===== src/rtl/pong_pkg.sv =====
// Shared encodings and helpers for the Pong datapath.
`default_nettype none

package pong_pkg;

  localparam logic [1:0] ST_IDLE   = 2'd0;
  localparam logic [1:0] ST_SERVE  = 2'd1;
  localparam logic [1:0] ST_PLAY   = 2'd2;
  localparam logic [1:0] ST_PAUSED = 2'd3;

  localparam logic [1:0] LEVEL_MAX = 2'd3;
  localparam int         DIV_W     = 3;

  // Low bits of div_cnt that must all be set for a strobe: (1 << (3-level)) - 1.
  function automatic logic [DIV_W-1:0] level_mask(input logic [1:0] lvl);
    logic [DIV_W-1:0] m;
    m = '0;
    case (lvl)
      2'd0:    m = 3'b111;
      2'd1:    m = 3'b011;
      2'd2:    m = 3'b001;
      default: m = 3'b000;
    endcase
    return m;
  endfunction

endpackage

`default_nettype wire


===== src/rtl/tick_prescaler.sv =====
// Free-running prescaler; base_tick marks the last count of each 2^PRE_W window.
`default_nettype none

module tick_prescaler #(
  parameter int PRE_W = 18
) (
  input  logic clk,
  input  logic clr_n,
  output logic base_tick
);

  logic [PRE_W-1:0] pre_cnt;

  always_ff @(posedge clk or negedge clr_n) begin
    if (!clr_n) begin
      pre_cnt <= '0;
    end else begin
      pre_cnt <= pre_cnt + 1'b1;
    end
  end

  assign base_tick = &pre_cnt;

endmodule

`default_nettype wire


===== src/rtl/move_tick_ctrl.sv =====
// Ball-motion scheduler: serve/play/pause FSM producing rate-scaled move_stb enables.
`default_nettype none

module move_tick_ctrl
  import pong_pkg::*;
#(
  parameter int PRE_W          = 18,
  parameter int SERVE_TICKS    = 128,
  parameter int HITS_PER_LEVEL = 4
) (
  input  logic       clk,
  input  logic       clr_n,
  input  logic       serve,
  input  logic       hit,
  input  logic       miss,
  input  logic       pause,
  output logic       move_stb,
  output logic [1:0] level,
  output logic [1:0] state,
  output logic       playing
);

  localparam logic [7:0] SRV_LAST = 8'(SERVE_TICKS - 1);
  localparam logic [3:0] HIT_LAST = 4'(HITS_PER_LEVEL - 1);

  logic             base_tick;
  logic [7:0]       srv_cnt;
  logic [DIV_W-1:0] div_cnt;
  logic [3:0]       hit_cnt;
  logic [DIV_W-1:0] mask;

  tick_prescaler #(
    .PRE_W(PRE_W)
  ) u_prescaler (
    .clk      (clk),
    .clr_n    (clr_n),
    .base_tick(base_tick)
  );

  assign mask    = level_mask(level);
  assign playing = (state == ST_PLAY);

  always_ff @(posedge clk or negedge clr_n) begin
    if (!clr_n) begin
      state    <= ST_IDLE;
      srv_cnt  <= '0;
      div_cnt  <= '0;
      hit_cnt  <= '0;
      level    <= '0;
      move_stb <= 1'b0;
    end else begin
      move_stb <= 1'b0;
      case (state)
        ST_IDLE: begin
          if (serve) begin
            state   <= ST_SERVE;
            srv_cnt <= '0;
          end
        end

        ST_SERVE: begin
          if (base_tick && !pause) begin
            if (srv_cnt == SRV_LAST) begin
              state   <= ST_PLAY;
              div_cnt <= '0;
            end else begin
              srv_cnt <= srv_cnt + 8'd1;
            end
          end
        end

        ST_PLAY: begin
          // A tick in the same cycle as pause rising still advances the divider.
          if (base_tick) begin
            div_cnt <= div_cnt + 1'b1;
            if ((div_cnt & mask) == mask) begin
              move_stb <= 1'b1;
            end
          end
          if (miss) begin
            state   <= ST_IDLE;
            level   <= '0;
            hit_cnt <= '0;
          end else begin
            if (pause) begin
              state <= ST_PAUSED;
            end
            if (hit) begin
              if (hit_cnt == HIT_LAST) begin
                hit_cnt <= '0;
                if (level != LEVEL_MAX) begin
                  level <= level + 2'd1;
                end
              end else begin
                hit_cnt <= hit_cnt + 4'd1;
              end
            end
          end
        end

        ST_PAUSED: begin
          if (miss) begin
            state   <= ST_IDLE;
            level   <= '0;
            hit_cnt <= '0;
          end else if (!pause) begin
            state <= ST_PLAY;
          end
        end

        default: state <= ST_IDLE;
      endcase
    end
  end

endmodule

`default_nettype wire


===== config.mk =====
export PLATFORM = asap7
export DESIGN_NAME = move_tick_ctrl
export DESIGN_NICKNAME = d
export VERILOG_FILES = /design/src/rtl/pong_pkg.sv /design/src/rtl/tick_prescaler.sv /design/src/rtl/move_tick_ctrl.sv
export SDC_FILE = /design/constraint.sdc
export NUM_CORES = 1
export LEC_CHECK = 0
export BUFFER_PORTS_ARGS = -buffer_cell BUFx2_ASAP7_75t_R
export CAP_MARGIN = 10
export CORE_MARGIN = 3
export CORE_UTILIZATION = 39
export CORNER = WC
export DETAILED_ROUTE_END_ITERATION = 12
export GPL_ROUTABILITY_DRIVEN = 0
export PLACE_DENSITY = 0.6
export SLEW_MARGIN = 0
export SYNTH_ARGS = -nofsm -noshare
export SYNTH_HDL_FRONTEND = slang
export SYNTH_HIERARCHICAL = 1
export SYNTH_MINIMUM_KEEP_SIZE = 0
export SYNTH_SLANG_ARGS = --single-unit

===== constraint.sdc =====
# times in ps, capacitances in fF
create_clock -name clk -period 1032 [get_ports clk]
set_input_delay 206.4 -clock clk [delete_from_list [all_inputs] [get_ports clk]]
set_output_delay 206.4 -clock clk [all_outputs]
set_load 3 [all_outputs]

==> results.py, run 1 <==
metrics = {
    "status": {
        "run_status": "completed",
    },
    "detailed_routing": {
        "num_vias": 1760,
        "dr.pass1.iters": 2,
        "drc": 0,
        "wl_per_cell_microns": 1.49,
        "ant_nets": 0,
        "wirelength_microns": 443,
        "viasPerCell": 5.93,
        "first_iter_violations": 50,
    },
    "die": {
        "die_area_sq_um": 214,
        "ios": 12,
        "die_h_microns": 14.6,
        "fp.dieW_microns": 14.6,
        "core_sq_um": 71.9,
        "rows": 31,
        "start_util_pct": 40.3,
    },
    "sta": {
        "final_hold_viol_count": 0,
        "finalCritPeriodShare_pct": 59.4,
        "tightest_slew_ps": 181,
        "fin_setup_tns_ps": 0,
        "skew_ps": 6.96,
        "worst_slack_ps": 419,
        "slew_headroom_pct": 43.3,
        "drv_slew": 0,
        "finalSetupViolCount": 0,
        "period_minus_slack_ps": 613,
        "max_freq_mhz": 1630,
        "rsz0062_at_grt": "no",
    },
    "cts": {
        "clkTransAtPathRegs_ps": 52,
        "clk_latency_ps": 78,
        "cts_hold_buf": 0,
        "htree_levels": 2,
        "cts_sinks": 38,
        "cts_root_buf": "BUFx2",
        "ctsResizeCount": 0,
        "cts_tree": "done",
        "cts_made_buffers": 5,
        "clk_path_buf_depth": 2,
        "postCtsSetupBuffers": 0,
    },
    "place": {
        "place.port_buffers": 11,
        "post-place-ws_ps": 424,
        "place_area_sq_um": 32.5,
        "dp_hpwl_microns": 338,
    },
    "critical_path": {
        "required_ps": 1107,
        "cp.arrival_ps": 687,
        "slowest_stage": "DFFASRHQNx1",
        "crit_top_cell": "OR4x2",
        "critical_path_class": "reg2reg",
        "crit_fanout": 9,
        "worst_setup_path_start_kind": "flop",
        "worstSetupEndpointType": "flop",
        "cp_cell_sequence": "OR4x2 > OR3x1 > OR4x2 > NOR2x1 > AND4x1 > AOI21x1 > AO32x1",
        "max_stage_delay_ps": 125,
    },
    "logic_synthesis": {
        "synth_area_leaders": "DFFASRHQNx1, XOR2x2, AND2x2, AO21x1, OR3x1",
        "yosysTopAreaCellShare_pct": 49.7,
        "synth_area_sq_um": 29.0,
        "yosysTopAreaCell": "DFFASRHQNx1",
        "synthFlopType": "DFFASRHQNx1",
        "async_flop_share_pct": 100,
        "synth_seq_cells": 38,
        "synth.most_common_cell": "DFFASRHQNx1",
        "yosys_warnings": 33,
        "seq_area_frac_synth_pct": 49.7,
        "yosys.area_share.simple_pct": 20.4,
        "synthTopCellsByCount": "DFFASRHQNx1, INVx1, AND2x2",
        "synth-xor-area-share_pct": 7.75,
        "synthAdderAreaFrac_pct": 0,
        "netlist_instances": 187,
        "synth.distinct_cells": 30,
        "synth_compound_area_share_pct": 15.9,
        "synth_comb_area_leader": "simple AND/OR/NAND/NOR gates",
        "avgSynthCellArea_sq_um": 0.155,
    },
    "finish": {
        "layout.nets": 240,
        "area_growth_pct": 14.9,
        "ff_latch_area_sq_um": 14.4,
        "stdcell_area_sq_um": 33.3,
        "antennaDiodeCount": 0,
        "multi_input_area_sq_um": 12.8,
        "drive_gt1_share_pct": 29.8,
        "n_fill_cell": 386,
    },
    "power": {
        "p_int_uw": 36.0,
        "cellLeakagePower_nw": 332,
        "power.clock.fraction_pct": 39.2,
        "peakVddDrop_mv": 0.538,
        "p_sw_uw": 17.2,
        "p_sw_share_pct": 32.1,
        "seq_power_share_pct": 46.2,
        "power_density_mw_per_mm2": 1610,
        "pwr-share-comb_pct": 14.6,
    },
    "global_routing": {
        "grt_first_pass_wirelength_microns": 747,
        "grt_use_total_pct": 2.67,
        "grt_max_degree": 28,
        "grt_remaining_overflow": 0,
        "grt_pass1_vias": 1625,
    },
    "hold_path": {
        "hp-class": "reg2reg",
    },
    "flow_run": {
        "max-cap-violations": 0,
    },
}
sequential cells by signal, summed over array words and instances (netlist names):
| register | cells |
|---|---|
| move_stb | 1 |
| hit_cnt | 4 |
| u_prescaler/pre_cnt | 18 |
| srv_cnt | 8 |
| state | 2 |
| div_cnt | 3 |
| level | 2 |
layer usage:
layer	GRT usage (%)	wire length [microns]	vias to the layer above
M1	-	-	693
M2	5.61	174	1003
M3	5.07	217	57
M4	1.64	43	7
M5	0.712	7	0
M6	0	0	0
M7	0	0	-
logic make-up after synthesis:
family,Yosys count
simple gates,63
buf+inv,29
compound gates,41
other cells,2
xor+xnor,14
flops,38
final cells by class:
| class | instances | area share, % |
|---|---|---|
| Sequential cell | 38 | 43.3 |
| Multi-Input combinational cell | 118 | 38.4 |
| Tap cell | 62 | 5.43 |
| Tie cell | 38 | 5.00 |
| Inverter | 21 | 2.80 |
| Timing Repair Buffer | 12 | 2.63 |
| Clock buffer | 8 | 2.45 |
worst paths after layout:
path	to	depth (start not counted)	slack, ps	start
min	u_prescaler/pre_cnt[0]	0	93	u_prescaler/pre_cnt[0]
max	srv_cnt[3]	7	419	u_prescaler/pre_cnt[0]
min reg2reg	u_prescaler/pre_cnt[0]	0	93	u_prescaler/pre_cnt[0]
max in group asynchronous	hit_cnt[0]	2	761	clr_n
min in group asynchronous	u_prescaler/pre_cnt[14]	1	122	clr_n
max reg2reg	srv_cnt[3]	7	419	u_prescaler/pre_cnt[0]
worst max-delay path, delay by kind of cell, from the launching register on:
kind             cells  cell delay, ps
AO/OA/AOI/OAI        2             109
flip-flops           1             125
AND/OR/NAND/NOR      5             372
through the flow:
stage	total power [mW]	hold WS [ps]	instances	utilization [%]
6_report	0.0535	92.9	297	46.3
5_1_grt	0.0560	94.8	297	46.3
4_1_cts	0.0542	93.2	297	46.3
3_5_place_dp	0.0333	94.3	289	45.2
3_3_place_gp	0.0332	93.0	289	45.2
2_1_floorplan	0.0314	90.6	223	-
power groups by stage:
stage | logic, mW | clock network, mW | registers, mW
finish | 0.00781 | 0.0210 | 0.0247
global route | 0.00841 | 0.0228 | 0.0249
CTS | 0.00788 | 0.0216 | 0.0247
detailed placement | 0.00787 | 0 | 0.0254
global placement | 0.00782 | 0 | 0.0254
floorplan | 0.00678 | 0 | 0.0246
cells in the final DEF, fill, tap and decap left out, types with 2 or more instances in the layout:
master / Yosys / layout
AND3x1: 5 / 5
OA21x2: 8 / 8
BUFx2: 4 / 18
INVx1: 20 / 20
OR2x2: 4 / 4
NAND2x1: 2 / 2
OA211x2: 4 / 4
OAI21x1: 7 / 7
DFFASRHQNx1: 38 / 38
NOR2x1: 9 / 9
AOI21x1: 4 / 4
OR3x1: 11 / 11
TIEHIx1: 2 / 38
XOR2x2: 13 / 13
AND4x1: 3 / 3
OR5x1: 3 / 3
OR4x1: 6 / 6
AO21x1: 11 / 11
AND2x2: 15 / 15
AOI211x1: 2 / 2
AO32x1: 3 / 3
OR4x2: 3 / 3
(Power assumes the default switching activity.)
==> inputs of run 2 (changes only) <==
PLACE_DENSITY = 0.62   (was 0.6)
clock period = 509 ps   (was 1032 ps; I/O delays follow)
==> results.py, run 2 (synthesized netlist as in run 1, its figures left out) <==
metrics = {
    "die": {
        "die_area_sq_um": 214,
        "fp.dieW_microns": 14.6,
        "rows": 31,
        "start_util_pct": 40.3,
        "core_sq_um": 71.9,
        "die_h_microns": 14.6,
        "ios": 12,
    },
    "sta": {
        "slew_headroom_pct": 55.5,
        "tightest_slew_ps": 142,
        "period_minus_slack_ps": 514,
        "skew_ps": 8.92,
        "final_hold_viol_count": 0,
        "finalSetupViolCount": 1,
        "finalCritPeriodShare_pct": 101,
        "rsz0062_at_grt": "yes",
        "worst_slack_ps": -4.84,
        "drv_slew": 0,
        "max_freq_mhz": 1950,
    },
    "critical_path": {
        "cp.arrival_ps": 586,
        "required_ps": 581,
        "crit_fanout": 4,
        "crit_top_cell": "OR4x2",
        "max_stage_delay_ps": 103,
        "worst_setup_path_start_kind": "flop",
        "critical_path_class": "reg2reg",
        "crit_family": "simple AND/OR/NAND/NOR gates",
        "worst-path-buf-inv": 1,
        "worstSetupEndpointType": "flop",
        "slowest_stage": "DFFASRHQNx1",
        "cp_cell_sequence": "OR4x2 > OR3x1 > OR4x2 > NOR2x2 > INVx2 > OR4x1 > OA21x2 > AO32x1",
    },
    "finish": {
        "n_fill_cell": 397,
        "final_common_cell": "BUFx2",
        "final_cell_mix": "BUFx2, DFFASRHQNx1, TIEHIx1, INVx1, AND2x2",
        "top_regs": "u_prescaler/pre_cnt (18), srv_cnt (8), hit_cnt (4)",
        "drive_gt1_share_pct": 38.3,
        "final_cell_count_no_fill": 326,
        "largest_register_ffs": 18,
        "regMostFlops": "u_prescaler/pre_cnt",
        "area_growth_pct": 22.8,
        "antennaDiodeCount": 0,
        "layout.nets": 270,
        "stdcell_area_sq_um": 35.5,
    },
    "place": {
        "place.port_buffers": 11,
        "dp_hpwl_microns": 351,
        "place_area_sq_um": 34.2,
        "placed_cells": 313,
    },
    "detailed_routing": {
        "wl_per_cell_microns": 1.45,
        "ant_nets": 0,
        "wirelength_microns": 474,
        "first_iter_violations": 47,
        "viasPerCell": 5.77,
        "num_vias": 1881,
        "dr.pass1.iters": 3,
        "drc": 0,
    },
    "global_routing": {
        "grt_max_degree": 22,
        "grt_remaining_overflow": 0,
        "grt_pass1_vias": 1829,
        "grt_use_total_pct": 2.80,
        "grt_first_pass_wirelength_microns": 807,
    },
    "status": {
        "run_status": "finished, violations left",
        "failed_checks": "setup timing",
    },
    "flow_run": {
        "max-cap-violations": 0,
    },
    "cts": {
        "cts_tree": "done",
        "cts_made_buffers": 5,
        "clk_path_buf_depth": 2,
        "clkTransAtPathRegs_ps": 54,
        "cts_root_buf": "BUFx2",
        "htree_levels": 2,
        "cts_sinks": 38,
        "clk_latency_ps": 78,
    },
    "power": {
        "cellLeakagePower_nw": 383,
        "power_density_mw_per_mm2": 3060,
        "peakVddDrop_mv": 0.901,
    },
    "hold_path": {
        "hp-class": "in2async",
    },
}
-- run 2: cell type report --
cell class                      instances  area, sq um  area share [%]
Timing Repair Buffer                   41         3.00            8.45
Tie cell                               38         1.66            4.68
Inverter                               21        0.948            2.67
Tap cell                               62         1.81            5.09
Multi-Input combinational cell        119         12.9            36.4
Sequential cell                        38         14.4            40.5
Clock buffer                            7        0.773            2.17
-- run 2: metrics by stage --
stage | hold slack (ps) | total power [mW] | setup WS (ps) | TNS [ps] | utilization (%)
after detailed placement | 96.4 | 0.0674 | -22.0 | -93.2 | 47.6
after floorplan | 73.6 | 0.0634 | -80.1 | -706 | -
after CTS | 33.4 | 0.110 | -3.65 | -3.65 | 49.2
after global placement | 96.5 | 0.0673 | -18.2 | -66.7 | 47.6
after global routing | 32.5 | 0.113 | -13.2 | -32.3 | 49.5
final | 35.1 | 0.109 | -4.84 | -4.84 | 49.5
-- run 2: what timing repair did --
item	CTS	global route
cloned	1	0
hold buffers	0	0
pin swaps	3	5
setup buffers	2	3
gates resized for setup	3	0
hold endpoints to repair	0	0
setup endpoints to repair	11	11
-- run 2: worst paths after layout --
path / from / end / slack [ps] / depth (start not counted)
max: u_prescaler/pre_cnt[1] / div_cnt[1] / -5 / 8
min: clr_n / u_prescaler/pre_cnt[12] / 35 / 1
max reg2reg: u_prescaler/pre_cnt[1] / div_cnt[1] / -5 / 8
min reg2reg: srv_cnt[7] / srv_cnt[7] / 95 / 2
max in group asynchronous: clr_n / hit_cnt[3] / 347 / 2
min in group clk: pause / state[0] / 53 / 2
-- run 2: per-layer routing --
layer / GRT usage [%] / wire, microns / vias up
M2: 5.74 / 189 / 1063
M6: 0 / 0 / 0
M3: 5.70 / 239 / 53
M5: 0.656 / 9 / 0
M1: - / - / 755
M7: 0 / 0 / -
M4: 1.46 / 35 / 10
-- run 2: where the power goes --
group | internal (mW) | leakage, nW | switching [mW]
clock network | 0.0208 | 13.2 | 0.0217
registers | 0.0455 | 75.5 | 0.00407
logic | 0.00672 | 294 | 0.00946
total | 0.0730 | 383 | 0.0352
==> inputs of run 3 (changes only) <==
==> constraint.sdc (replaced) <==
# times in ps, capacitances in fF
create_clock -name clk -period 509 [get_ports clk]
set_input_delay 25.45 -clock clk [delete_from_list [all_inputs] [get_ports clk]]
set_output_delay 25.45 -clock clk [all_outputs]
set_load 3 [all_outputs]
==> results.py, run 3 (synthesized netlist as in run 1, its figures left out) <==
metrics = {
    "finish": {
        "final_common_cell": "BUFx2",
        "n_fill_cell": 392,
        "antennaDiodeCount": 0,
        "largest_register_ffs": 18,
        "postLayoutCoreUtil_pct": 50.0,
        "top_regs": "u_prescaler/pre_cnt (18), srv_cnt (8), hit_cnt (4)",
        "regMostFlops": "u_prescaler/pre_cnt",
        "multi_input_area_sq_um": 12.9,
        "ff_latch_area_sq_um": 14.4,
        "final_cell_count_no_fill": 332,
        "layout.nets": 275,
        "area_growth_pct": 24.1,
        "final_cell_mix": "BUFx2, DFFASRHQNx1, TIEHIx1, INVx1, AND2x2",
        "drive_gt1_share_pct": 39.6,
    },
    "sta": {
        "finalSetupViolCount": 2,
        "tightest_slew_ps": 172,
        "rsz0062_at_grt": "yes",
        "fin_setup_tns_ps": -3.73,
        "skew_ps": 8.23,
        "finalCritPeriodShare_pct": 100,
        "drv_slew": 0,
        "period_minus_slack_ps": 511,
        "hold-worst-slack_ps": 7.43,
        "worst_slack_ps": -2.03,
        "final_hold_viol_count": 0,
        "max_freq_mhz": 1960,
        "slew_headroom_pct": 46.2,
    },
    "cts": {
        "clk_path_buf_depth": 2,
        "clkTransAtPathRegs_ps": 54,
        "cts_tree": "done",
        "clk_latency_ps": 78,
        "htree_levels": 2,
        "cts_made_buffers": 5,
        "cts_sinks": 38,
        "cts_root_buf": "BUFx2",
    },
    "critical_path": {
        "reg2reg_depth": 8,
        "worst_setup_path_start_kind": "flop",
        "critical_path_class": "reg2reg",
        "crit_fanout": 4,
        "cp.arrival_ps": 587,
        "ff2ff_setup_slack_ps": -2,
        "worstSetupEndpointType": "flop",
        "required_ps": 585,
    },
    "detailed_routing": {
        "dr.pass1.iters": 3,
        "wl_per_cell_microns": 1.48,
        "top_layer": "M5",
        "ant_nets": 0,
        "wirelength_microns": 492,
        "dr_wl_m3_microns": 260,
        "first_iter_violations": 68,
        "drc": 0,
        "num_vias": 1931,
        "viasPerCell": 5.82,
        "wl_m4_microns": 39,
        "m2Wirelength_microns": 182,
    },
    "global_routing": {
        "grt_remaining_overflow": 0,
        "grt_use_total_pct": 3.02,
        "grt_pass1_vias": 1909,
        "grt_max_degree": 26,
        "grt_first_pass_wirelength_microns": 865,
    },
    "die": {
        "ios": 12,
        "rows": 31,
        "core_sq_um": 71.9,
        "fp.dieW_microns": 14.6,
        "die_area_sq_um": 214,
        "die_h_microns": 14.6,
        "start_util_pct": 40.3,
    },
    "place": {
        "placed_cells": 312,
        "place.port_buffers": 11,
        "dp_hpwl_microns": 362,
    },
    "power": {
        "cellLeakagePower_nw": 388,
        "power_density_mw_per_mm2": 3060,
        "peakVddDrop_mv": 0.903,
    },
    "hold_path": {
        "holdPathStages": 4,
        "hp-class": "in2reg",
    },
    "status": {
        "run_status": "finished, violations left",
        "failed_checks": "setup timing",
    },
    "flow_run": {
        "max-cap-violations": 0,
    },
}
-- run 3: path summary, 6_finish.rpt --
check	end	startpoint
max	div_cnt[1]	u_prescaler/pre_cnt[0]
min	state[1]	pause
max reg2reg	div_cnt[1]	u_prescaler/pre_cnt[0]
min reg2reg	srv_cnt[7]	srv_cnt[7]
max in group asynchronous	srv_cnt[1]	clr_n
min in group asynchronous	u_prescaler/pre_cnt[0]	clr_n
-- run 3: final cells by class --
cell class | count | share of cell area, %
sequential | 38 | 40.1
multi-input combinational | 119 | 36.0
timing repair buffer | 46 | 9.33
tap | 62 | 5.03
tie | 38 | 4.62
inverter | 21 | 2.64
clock buffer | 8 | 2.27
-- run 3: what timing repair did --
| item | CTS | global route |
|---|---|---|
| cloned | 1 | 0 |
| resized for setup | 3 | 0 |
| pin swaps | 5 | 1 |
| setup endpoints to repair | 13 | 13 |
| endpoints found under the hold margin | 32 | 0 |
| hold buffers | 7 | 0 |
| setup buffers | 3 | 1 |
-- run 3: routing by layer --
layer  up-vias  GRT usage, %
M5           0         0.712
M1         766             -
M4          11          1.46
M6           0             0
M7           -             0
M3          57          6.47
M2        1097          5.95
-- run 3: critical path, cell delays in order (launching register included) --
cell         delay (ps)
DFFASRHQNx1         103
OR4x2                77
OR3x1                52
OR4x2                80
NOR2x2               27
INVx2                20
OR4x1                63
OA21x2               42
AO32x1               45
-- run 3: report_power, final --
group / internal (mW) / switching [mW]
Combinational: 0.00713 / 0.00933
Sequential: 0.0455 / 0.00460
Clock: 0.0209 / 0.0219
Total: 0.0736 / 0.0358
-- run 3: per-stage QoR --
stage	power [mW]	area [sq um]	worst slack, ps
floorplan	0.0634	30.5	-80.1
global placement	0.0671	34.1	-20.8
finish	0.110	35.9	-2.03
global route	0.114	35.9	-18.4
detailed placement	0.0674	34.1	-32.1
CTS	0.111	35.9	-2.92
